==> config.mk <==
export PLATFORM = asap7
export DESIGN_NAME = transducer_array_ctrl
export DESIGN_NICKNAME = d
export VERILOG_FILES = /design/src/rtl/transducer_array_ctrl.sv
export SDC_FILE = /design/constraint.sdc
export NUM_CORES = 1
export LEC_CHECK = 0
export BUFFER_PORTS_ARGS = -buffer_cell BUFx2_ASAP7_75t_R
export CORE_MARGIN = 1.2
export CORE_UTILIZATION = 50
export CORNER = BC
export DETAILED_ROUTE_END_ITERATION = 10
export PLACE_DENSITY = 0.72
export SLEW_MARGIN = 20
export SYNTH_ARGS = -nofsm -noshare
export SYNTH_HDL_FRONTEND = slang
export SYNTH_SLANG_ARGS = --single-unit
==> constraint.sdc <==
# times in ps, capacitances in fF
create_clock -name clk -period 1140 [get_ports clk]
set_clock_uncertainty 5 [all_clocks]
set_input_delay 228 -clock clk [delete_from_list [all_inputs] [get_ports clk]]
set_output_delay 228 -clock clk [all_outputs]
set_load 5 [all_outputs]
==> src/rtl/transducer_array_ctrl.sv <==
// rtl/transducer_array_ctrl.sv - phased square-wave transducer driver with byte command parser
module transducer_array_ctrl #(
  parameter int NUM_CHANNELS = 8,
  parameter int CNT_MAX      = 256,
  parameter int MASTER       = 1
) (
  input  logic                    clk,
  input  logic                    rst,
  input  logic [7:0]              rx_data,
  input  logic                    rx_valid,
  output logic                    rx_ready,
  input  logic                    sync_in,
  output logic                    sync_out,
  output logic [NUM_CHANNELS-1:0] trans,
  output logic                    frame_error,
  output logic                    commit_done
);

  localparam int PHASE_W = $clog2(CNT_MAX);

  typedef enum logic [1:0] {HDR, PAYLOAD, COMMIT_WAIT} state_t;

  state_t                   state;
  logic [PHASE_W-1:0]       cnt;
  logic [PHASE_W-1:0]       cnt_next;
  logic                     sync_meta;
  logic                     sync_s;
  logic                     sync_d;
  logic                     realign;
  logic                     take;
  logic [4:0]               chan;
  logic                     is_en;
  logic [PHASE_W-1:0]       ph_sh  [NUM_CHANNELS];
  logic [PHASE_W-1:0]       ph_act [NUM_CHANNELS];
  logic [NUM_CHANNELS-1:0]  en_sh;
  logic [NUM_CHANNELS-1:0]  en_act;
  logic [NUM_CHANNELS-1:0]  trans_next;

  // The parser stalls the host only while a commit waits for the period boundary
  assign rx_ready = (state != COMMIT_WAIT);
  assign take     = rx_valid && rx_ready;

  // A slave realigns on a rising edge of the synchronized reference; a master never does
  assign realign  = (MASTER == 0) && sync_s && !sync_d;

  // Realign and natural wrap both land on zero, so a coincident edge yields a single boundary
  assign cnt_next = realign ? '0 : cnt + PHASE_W'(1);

  // Two-flop synchronizer plus one delay stage for edge detection
  always_ff @(posedge clk or posedge rst) begin
    if (rst) begin
      sync_meta <= 1'b0;
      sync_s    <= 1'b0;
      sync_d    <= 1'b0;
    end else begin
      sync_meta <= sync_in;
      sync_s    <= sync_meta;
      sync_d    <= sync_s;
    end
  end

  // Period counter
  always_ff @(posedge clk or posedge rst) begin
    if (rst) cnt <= '0;
    else     cnt <= cnt_next;
  end

  // Channel is high for the half period starting at its phase; the MSB of the
  // wrapped difference is clear exactly when the difference is below CNT_MAX/2
  always_comb begin
    logic [PHASE_W-1:0] diff;
    diff       = '0;
    trans_next = '0;
    for (int i = 0; i < NUM_CHANNELS; i++) begin
      diff          = cnt - ph_act[i];
      trans_next[i] = en_act[i] && !diff[PHASE_W-1];
    end
  end

  // Registered drive outputs; the master reference tracks the counter value it is loading
  always_ff @(posedge clk or posedge rst) begin
    if (rst) begin
      trans    <= '0;
      sync_out <= 1'b0;
    end else begin
      trans    <= trans_next;
      sync_out <= (MASTER != 0) ? !cnt_next[PHASE_W-1] : sync_s;
    end
  end

  // Command parser with shadow registers, applied to the active set at a period boundary
  always_ff @(posedge clk or posedge rst) begin
    if (rst) begin
      state       <= HDR;
      chan        <= '0;
      is_en       <= 1'b0;
      frame_error <= 1'b0;
      commit_done <= 1'b0;
      en_sh       <= '0;
      en_act      <= '0;
      for (int i = 0; i < NUM_CHANNELS; i++) begin
        ph_sh[i]  <= '0;
        ph_act[i] <= '0;
      end
    end else begin
      frame_error <= 1'b0;
      commit_done <= 1'b0;
      case (state)
        HDR: begin
          if (take) begin
            if (rx_data == 8'hFF) begin
              state <= COMMIT_WAIT;
            end else if (rx_data[7:6] == 2'b10) begin
              chan  <= rx_data[4:0];
              is_en <= rx_data[5];
              state <= PAYLOAD;
            end else begin
              frame_error <= 1'b1;
            end
          end
        end
        PAYLOAD: begin
          if (take) begin
            state <= HDR;
            if (int'(chan) >= NUM_CHANNELS) frame_error <= 1'b1;
            for (int i = 0; i < NUM_CHANNELS; i++) begin
              if (chan == 5'(i)) begin
                if (is_en) en_sh[i] <= rx_data[0];
                else       ph_sh[i] <= rx_data[PHASE_W-1:0];
              end
            end
          end
        end
        COMMIT_WAIT: begin
          if (cnt_next == '0) begin
            en_act      <= en_sh;
            for (int i = 0; i < NUM_CHANNELS; i++) ph_act[i] <= ph_sh[i];
            commit_done <= 1'b1;
            state       <= HDR;
          end
        end
        default: state <= HDR;
      endcase
    end
  end

endmodule

==> impl_results.md, run 1 <==
- Main combinational cell family by area after synthesis: compound AO/OA/AOI/OAI gates
- Synth cell types: 32
- Layout cell share with drive strength beyond 1: a little over a quarter
- WS Path Type: flip-flop to flip-flop
- Largest net degree at the start of global routing: 98
- Reg2Reg Setup Slack: 718 ps
- CTS tree: built
- R2R depth: 6
- DPL Wire Length: about 1.3 mm
- # clock sinks: 171
- DR WL/cell: 2.01 um
- Power Density: 2890 nW/um2
- Std cell rows: 58
- Global route overflow: 0
- Top delay family on crit path: buffers and inverters
- Number of remaining DRC errors: 0
- Hold WS: about 35 ps
- Cell count after synthesis: between 800 and 900
- Share of the synthesized area in the top cell type: 51.6%
- Worst VDD drop: 0.00124 V
- Startpoint Class: flip-flop
- Detailed Route Iter0 Violations: 179
- Pre-antenna DRT Iters: 4
- Hold_buf cts: 0
- CP endpoint kind: flip-flop
- Worst r2r src: cnt[3]
- First-pass GRT wire length: between 3 and 4 mm
- Max clock buf depth: 2
- Layout Nets: around 970
- Status: completed
- Worst min path class: flip-flop to flip-flop
- Die Y: 18.3 um
- Cell Area, Synth: 126 um2
- Final Critical Period: 422 ps
- Critical R2R Capture: ph_act[11]
- Root Driver: BUFx4
- Synth top area cells: DFFASRHQNx1 (52%), NAND2x1 (11%), OA21x2 (9.9%)
- Simple-gate share of the synthesized area: 16.8%
- Mean area per synthesized cell: 0.157 um2
- Worst endpoint data arrival time: 465 ps
- Slew HR: 21.1%
- Final setup viols: 0
- Total Die Area: approximately 330 um2
- Num CTS Buffers: 17
- Vias: 7586
- Core footprint: 247 um2
- Most frequent cells in the layout: DFFASRHQNx1 (171), TIEHIx1 (171), NAND2x1 (154)
- Clock Latency Late Sink: around 64 ps
- Final GP Congestion: 0.560
- Hold path start: ph_act[7]
- Vias in the first global route: 6825
- ANT nets after route: 0
- Maxcap violations: 0
- Setup_tns: 0 ps
- Hold Vio Cnt, Final: 0
- RSZ-0062 raised after global routing: no
- Critical path cell sequence: OR5x1, OR3x1, OR3x1, INVx3, BUFx3, OA21x2
- Port Buf Inserts: 22
- Most common cell on crit path: OR3x1
- Adder-cell share of the synthesized area: 0%
- Compound-cell area share of the yosys netlist: 23.5%
- Fin crit share: approximately 37%
- Transition time of the tightest slew-check pin: about 250 ps
- Max Clock Freq: 2370 MHz
- Hold Path End: ph_act[7]
- Total power: 402 uW
- Synth Register Bits: 171
- Hold depth: 1
- Antenna diode count: 0
- Clock-pin transition on the worst setup and hold timing paths: 14 ps
- Worst-path fanout max: 63
- DR vias/cell: 6.96
- Slowest cell delay on critical path: roughly 90 ps
- Initial Utilization: ~51%
- Htree depth: 4
- Sequential fraction of the synthesis area: between 50% and 60%
- Gr usage total: under 10%
- Io pins: 24
- Critical path's slowest cell: DFFASRHQNx1
- DIE WIDTH: 18.3 um
- Critical Path RT: 1183 ps
- Post-synthesis xor/xnor area fraction: 1.66%
- Syn. warnings: 1
- WL final: 2.20 mm
- Slew Limit Fails: 0
- Setup bufs post-CTS: 0
- Pleak: 0.0729 uW
- Worst Path Buf+Inv: 2
- Post_cts resized: 0
- Area grow syn2layout: 10.6%
- Cell taking the most area after synthesis: DFFASRHQNx1
registers in the layout, indices dropped and copies added (netlist names):
signal / count
frame_error: 1
trans: 8
commit_done: 1
sync_out: 1
chan: 5
ph_act: 64
en_act: 8
state: 2
cnt: 8
ph_sh: 64
is_en: 1
en_sh: 8
worst max path at each step:
stage | start | end | slack (ps) | cells past startpoint
6_report | cnt[3] | ph_act[11] | 718 | 6
5_1_grt | cnt[1] | ph_act[0] | 711 | 6
4_1_cts | state[0] | rx_ready | 727 | 2
3_5_place_dp | rx_valid | ph_sh[7] | 712 | 6
3_3_place_gp | rx_valid | ph_sh[5] | 712 | 6
2_1_floorplan | rst | chan[0] | 585 | 1
layer usage:
metal,track usage (%),up-vias,wire length [um]
M1,-,2823,-
M3,17.1,347,1130
M2,18.6,4378,852
M4,1.79,36,180
M5,1.90,2,36
M6,0,0,0
M7,0,-,0
Yosys cell counts:
cell type / n
OR3x1: 12
OA211x2: 16
AOI221x1: 8
AOI21x1: 26
XNOR2x2: 10
AND3x1: 1
NAND3x1: 3
OR2x2: 4
OR4x1: 2
BUFx2: 42
OR5x1: 4
NAND2x1: 154
AO22x1: 16
INVx3: 1
BUFx6f: 8
TIEHIx1: 1
AND5x1: 1
INVx1: 75
OA21x2: 122
NOR2x1: 18
XOR2x2: 3
AND2x2: 32
OA222x2: 8
AO21x1: 22
BUFx4f: 1
AO211x2: 8
AND4x1: 5
BUFx3: 4
DFFASRHQNx1: 171
AOI22x1: 8
OAI22x1: 8
OAI21x1: 8
power breakdown:
part / leakage (uW) / switching [uW] / internal [uW]
Clock: 0.00461 / 90.8 / 106
Combinational: 0.0488 / 20.2 / 10.2
Sequential: 0.0195 / 6.98 / 168
worst reg2reg max path, stage by stage (launching register included):
cell and delay (ps):
DFFASRHQNx1 90, OR5x1 54, OR3x1 32, OR3x1 30
INVx3 55, BUFx3 79, OA21x2 63
metrics by stage:
stage / setup slack, ps / utilization (%) / instance area (um2) / std cells
CTS: 727 / 56.3 / 139 / 1090
global route: 711 / 56.3 / 139 / 1090
floorplan: 585 / - / 133 / 972
global placement: 712 / 54.2 / 134 / 1058
detailed placement: 712 / 54.2 / 134 / 1058
finish: 718 / 56.3 / 139 / 1090
cell type report:
cell class	instances	area, um2
multi-input combinational	499	52.7
tap	116	3.38
fill	1233	108
timing repair buffer	25	1.92
sequential	171	64.8
clock inverter	11	1.20
inverter	76	3.38
tie	171	7.48
clock buffer	21	4.08
kinds of logic (layout without fill, tap and decap cells):
| logic type | count (synthesis) | in the layout |
|---|---|---|
| compound gates | 250 | 250 |
| xor+xnor | 13 | 13 |
| simple gates | 236 | 236 |
| flops | 171 | 171 |
| other cells | 1 | 171 |
| buf+inv | 131 | 133 |
Power figures use the tool's default switching activity.
==> inputs of run 2 (changes only) <==
--- a/config.mk
+++ b/config.mk
@@ -5,12 +5,13 @@
 export SDC_FILE = /design/constraint.sdc
 export NUM_CORES = 1
 export LEC_CHECK = 0
+export ABC_AREA = 1
 export BUFFER_PORTS_ARGS = -buffer_cell BUFx2_ASAP7_75t_R
 export CORE_MARGIN = 1.2
 export CORE_UTILIZATION = 50
 export CORNER = BC
 export DETAILED_ROUTE_END_ITERATION = 10
-export PLACE_DENSITY = 0.72
+export PLACE_DENSITY = 0.75
 export SLEW_MARGIN = 20
 export SYNTH_ARGS = -nofsm -noshare
 export SYNTH_HDL_FRONTEND = slang
==> constraint.sdc (replaced) <==
# times in ps, capacitances in fF
create_clock -name clk -period 370 [get_ports clk]
set_clock_uncertainty 5 [all_clocks]
set_input_delay 74 -clock clk [delete_from_list [all_inputs] [get_ports clk]]
set_output_delay 74 -clock clk [all_outputs]
set_load 5 [all_outputs]
==> impl_results.md, run 2 <==
- Power Density: ~9000 nW/um2
- Vias: 8730
- Cell taking the most area after synthesis: DFFASRHQNx1
- # clock sinks: 171
- Die Y: 19.4 um
- Critical Path RT: 415 ps
- Global routing's busiest layer: M2
- Routing usage on M4: 1.57%
- Routed length on M2: 987 um
- ANT nets after route: 0
- Detailed Route Iter0 Violations: approximately 240
- Pleak: 0.0846 uW
- Hold Vio Cnt, Final: 0
- Worst VDD drop: 0.00363 V
- Routed M3 length: 1.28 mm
- Pre-antenna DRT Iters: 4
- M2 GRT Util: 20.5%
- Final Critical Period: 286 ps
- Layout Nets: ~1100
- Design Area, Final: 158 um2
- Htree depth: 4
- Total power: 1420 uW
- DR WL M4: 255 um
- Hold WS: slightly above 10 ps
- DR WL/cell: 2.02 um
- Synth cell types: 31
- Io pins: 24
- Share of flip-flops with an asynchronous set or reset: 100%
- R2R depth: 7
- Std cell rows: 62
- Layout Cells excl Fill: between 1000 and 1500
- Hold_buf cts: 0
- Synth Register Bits: 171
- Post_cts resized: 0
- DIE WIDTH: 19.4 um
- Fin crit share: 77.3%
- Critical R2R Capture: en_act[1]
- First-pass GRT wire length: 4.07 mm
- Clock-pin transition on the worst setup and hold timing paths: 17 ps
- Final setup viols: 0
- Global route overflow: 0
- Startpoint Class: flip-flop
- Final GP Congestion: 0.551
- Reg2Reg Setup Slack: 84 ps
- Worst r2r src: cnt[3]
- Main synth FF type: DFFASRHQNx1
- Maxcap violations: 0
- DPL Wire Length: 1.63 mm
- Top Registers: ph_act x64, ph_sh x64
- CP endpoint kind: flip-flop
- WS Path Type: flip-flop to flip-flop
- Layout cell share with drive strength beyond 1: 16.7%
- Max Clock Freq: between 3000 and 4000 MHz
- Most frequent cells in the layout: DFFASRHQNx1 (171), TIEHIx1 (171), NAND2x1 (164)
- Antenna diode count: 0
- Syn. warnings: 1
- RSZ-0062 raised after global routing: no
- Sequential fraction of the synthesis area: 44.6%
- Worst-path fanout max: 72
- Num CTS Buffers: 17
- Worst endpoint data arrival time: around 330 ps
- DP Area: 152 um2
- Dpl cells: 1236
- Mean area per synthesized cell: approximately 0.15 um2
- Slew Limit Fails: 0
- Top-count cell post-synth: DFFASRHQNx1
- Setup_tns: 0 ps
- Commonest cells post-synth: DFFASRHQNx1 (171), NAND2x1 (164), NOR2x1 (96)
- DR vias/cell: around 7
- Clock Latency Late Sink: roughly 66 ps
- Gr usage total: under 10%
- Initial Utilization: 51.2%
- Total Die Area: 378 um2
- M3 Usage GRT: 17.1%
- Cell count after synthesis: 972
- Number of remaining DRC errors: 0
- Share of the synthesized area in the top cell type: 44.6%
- Synth top area cells: DFFASRHQNx1 (45%), NAND2x1 (9.9%), NAND3x1 (8.5%)
- Largest net degree at the start of global routing: between 70 and 80
- Setup bufs post-CTS: 0
- Slew HR: 52.6%
- Max clock buf depth: 2
- Transition time of the tightest slew-check pin: 152 ps
- Worst min path class: primary input to async pin
- Root Driver: BUFx4
- Vias in the first global route: 7765
- WL final: 2.56 mm
- Cell Area, Synth: between 100 and 150 um2
- Status: completed
- CTS tree: built
- Area grow syn2layout: 8.98%
- Port Buf Inserts: 22
- Core footprint: 284 um2
## run 2: changes by cell type after synthesis, sizes merged, moves of 16 or more
cell / delta
XOR2: +27
BUF: +18
AO21: +77
NOR2: +80
NAND3: +74
OA211: -16
OA21: -98
AND3: +20
OAI21: +33
## run 2: final cells by class
cell class | instances | area [um2]
Fill cell | 1422 | 125
Multi-Input combinational cell | 639 | 68.7
Sequential cell | 171 | 64.8
Tie cell | 171 | 7.48
Inverter | 88 | 3.95
Timing Repair Buffer | 43 | 3.62
Tap cell | 124 | 3.62
Clock buffer | 17 | 3.37
Clock inverter | 15 | 2.86
## run 2: metal layers
layer | share of wire, % | vias up
M1 | - | 3259
M6 | 0 | 0
M7 | 0 | -
M4 | 10 | 44
M5 | 1.5 | 0
M3 | 50 | 439
M2 | 39 | 4988
## run 2: worst max-delay path: stages, from the launching register on
cell and delay, ps:
DFFASRHQNx1 76, NOR2x1 24, NAND2x1 19, NOR2x2 11, AND2x4 27, NAND2x2 16, BUFx6f 34, AO21x2 29
## run 2: cells by family (layout without fill, tap and decap cells)
kind of cell    after synthesis  in the layout  share of synthesized area (%)
compound gates              221            221                           16.3
xor+xnor                     33             33                           3.64
buf+inv                     161            163                           8.20
flops                       171            171                           44.6
other cells                   1            171                         0.0301
simple gates                385            385                           27.3
## run 2: worst max-delay path by stage
stage	cells past startpoint	start	slack, ps	end
finish	7	cnt[3]	84	en_act[1]
global route	7	cnt[3]	80	ph_act[55]
CTS	7	cnt[3]	94	ph_act[33]
detailed placement	7	cnt[3]	96	ph_act[33]
global placement	7	cnt[3]	97	en_act[3]
floorplan	1	rst	135	chan[0]
## run 2: where the power goes
| group | switching (uW) | internal [uW] |
|---|---|---|
| Sequential | 37.4 | 558 |
| Clock | 313 | 289 |
| Combinational | 153 | 68.5 |
| Total | 504 | 916 |
## run 2: metrics by stage
step                      util (%)  setup WS (ps)
final                         55.8           83.9
after global placement        53.6           97.5
after floorplan                  -            135
after global routing          55.8           79.7
after detailed placement      53.6           95.9
after CTS                     55.8           93.6
==> inputs of run 3 (changes only) <==
==> constraint.sdc (replaced) <==
# times in ps, capacitances in fF
create_clock -name clk -period 239 [get_ports clk]
set_clock_uncertainty 5 [all_clocks]
set_input_delay 47.8 -clock clk [delete_from_list [all_inputs] [get_ports clk]]
set_output_delay 47.8 -clock clk [all_outputs]
set_load 5 [all_outputs]
==> impl_results.md, run 3 (synthesis results as in run 2) <==
- Sequential share of power: 41.1%
- Antenna diode count: 0
- Maxcap violations: 0
- Hold WS: 4.15 ps
- Hold Vio Cnt, Final: 0
- Area grow syn2layout: 11.1%
- CTS tree: built
- # clock sinks: 171
- R2R depth: 9
- Slew Limit Fails: 0
- RSZ-0062 raised after global routing: no
- Critical Path RT: 186 ps
- Num CTS Buffers: 17
- WS Path Type: flip-flop to output port
- Htree depth: 4
- DR WL/cell: 1.99 um
- Power share of the clock group: roughly 42%
- ANT nets after route: 0
- Worst-path fanout max: 4
- Initial Utilization: between 50% and 60%
- Worst min path class: primary input to flip-flop
- Largest net degree at the start of global routing: 45
- Clock-pin transition on the worst setup and hold timing paths: 14 ps
- Fin crit share: 96.0%
- DR vias/cell: 6.74
- Pre-CTS WS: 24.8 ps
- Vias: just under 9000
- Detailed Route Iter0 Violations: between 200 and 250
- CP endpoint kind: output port
- Number of remaining DRC errors: 0
- Slew HR: just under 70%
- Die Y: 19.4 um
- Multi-input logic area: 68.7 um2
- Reg2Reg Setup Slack: 22 ps
- Total Die Area: between 300 and 400 um2
- Setup_tns: 0 ps
- First-pass GRT wire length: 4.13 mm
- Worst VDD drop: 0.00572 V
- DPL Wire Length: 1.77 mm
- Port Buf Inserts: 22
- Global route overflow: 0
- Most frequent cells in the layout: DFFASRHQNx1 (171), TIEHIx1 (171), NAND2x1 (164)
- Transition time of the tightest slew-check pin: roughly 100 ps
- Status: completed
- Io pins: 24
- Worst r2r src: cnt[6]
- Pleak: 0.0895 uW
- Switching fraction of total power: between 30% and 40%
- Core footprint: 284 um2
- Clock Latency Late Sink: 64 ps
- Top Registers: ph_act x64, ph_sh x64
- Layout cell share with drive strength beyond 1: approximately a fifth
- Critical R2R Capture: trans[4]
- FILL cells: roughly 1400
- Root Driver: BUFx4
- Critical path cell sequence: NOR2x1, INVx2, BUFx2
- Reg area: 64.8 um2
- Max Clock Freq: 4360 MHz
- Slowest cell delay on critical path: 52 ps
- Pint: 1500 uW
- Switching power: 745 uW
- Hold path start: rx_data[6]
- Worst endpoint data arrival time: 177 ps
- Final GP Congestion: 0.556
- Final setup viols: 0
- Post-layout util: between 50% and 60%
- Gr usage total: 8.53%
- Vias in the first global route: about 8000
- Final worst setup slack: roughly 9.6 ps
- Logic gate share of total power: 16.5%
- Final Critical Period: 229 ps
- Critical path's slowest cell: DFFASRHQNx1
- Startpoint Class: flip-flop
- Std cell rows: between 60 and 70
- WL final: 2.60 mm
- Max clock buf depth: 2
- Hold depth: 3
- Layout Nets: around 1200
- Power Density: 13900 nW/um2
- DIE WIDTH: approximately 20 um
- Pre-antenna DRT Iters: 4
- Hold Path End: ph_sh[46]
- Total power: 2250 uW
==> run 3: changes by cell type in the layout (fill, tap and decap cells not counted) <==
cell          change
BUFx3            +21
CKINVDCx6p67      -4
CKINVDCx5p33      -1
INVx4             -2
BUFx12            +2
INVx5             +2
BUFx8             +1
BUFx2             +4
BUFx6f           +14
==> run 3: layer usage <==
| metal | track usage, % | vias up | wire length [um] |
|---|---|---|---|
| M7 | 0 | - | 0 |
| M6 | 0 | 0 | 0 |
| M5 | 1.36 | 0 | 24 |
| M4 | 1.74 | 24 | 269 |
| M3 | 18.2 | 445 | 1370 |
| M2 | 20.1 | 4989 | 930 |
| M1 | - | 3333 | - |
==> run 3: cell type report <==
| cell class | count | area share (%) |
|---|---|---|
| well taps | 124 | 2.24 |
| clock buffers | 22 | 2.57 |
| inverters | 88 | 2.45 |
| tie cells | 171 | 4.63 |
| flip-flops and latches | 171 | 40.1 |
| repair buffers | 80 | 4.73 |
| clock inverters | 10 | 0.722 |
| multi-input cells | 639 | 42.5 |
==> run 3: stage by stage <==
step	instance area [um2]	cells
finish	162	1305
global route	162	1305
CTS	161	1304
detailed placement	156	1270
global placement	156	1270
floorplan	153	1142
==> run 3: worst max-delay path by stage <==
stage | depth (start not counted) | to | start | slack [ps]
floorplan | 1 | chan[0] | rst | 30
global placement | 6 | ph_sh[24] | state[0] | 26
detailed placement | 6 | ph_sh[24] | state[0] | 25
global route | 3 | rx_ready | state[1] | 3
finish | 3 | rx_ready | state[1] | 10
CTS | 3 | rx_ready | state[1] | 7
==> run 3: critical path, delay by kind of cell, from the launching register on <==
family | cells | cell delay [ps]
and+or+nand+nor | 1 | 23
DFF | 1 | 52
buffers and inverters | 2 | 37
==> run 3: what timing repair did <==
action                                 in CTS  in global routing
hold buffers                                1                  1
setup endpoints to repair                   1                  0
resized for setup                           0                  0
endpoints found under the hold margin      20                  1
setup buffers                               1                  0
==> run 3: power groups by stage <==
stage / Sequential, uW / Clock, uW / Combinational [uW]
2_1_floorplan: 940 / 0 / 324
3_3_place_gp: 943 / 0 / 359
3_5_place_dp: 944 / 0 / 363
4_1_cts: 924 / 957 / 369
5_1_grt: 928 / 991 / 387
6_report: 924 / 951 / 370
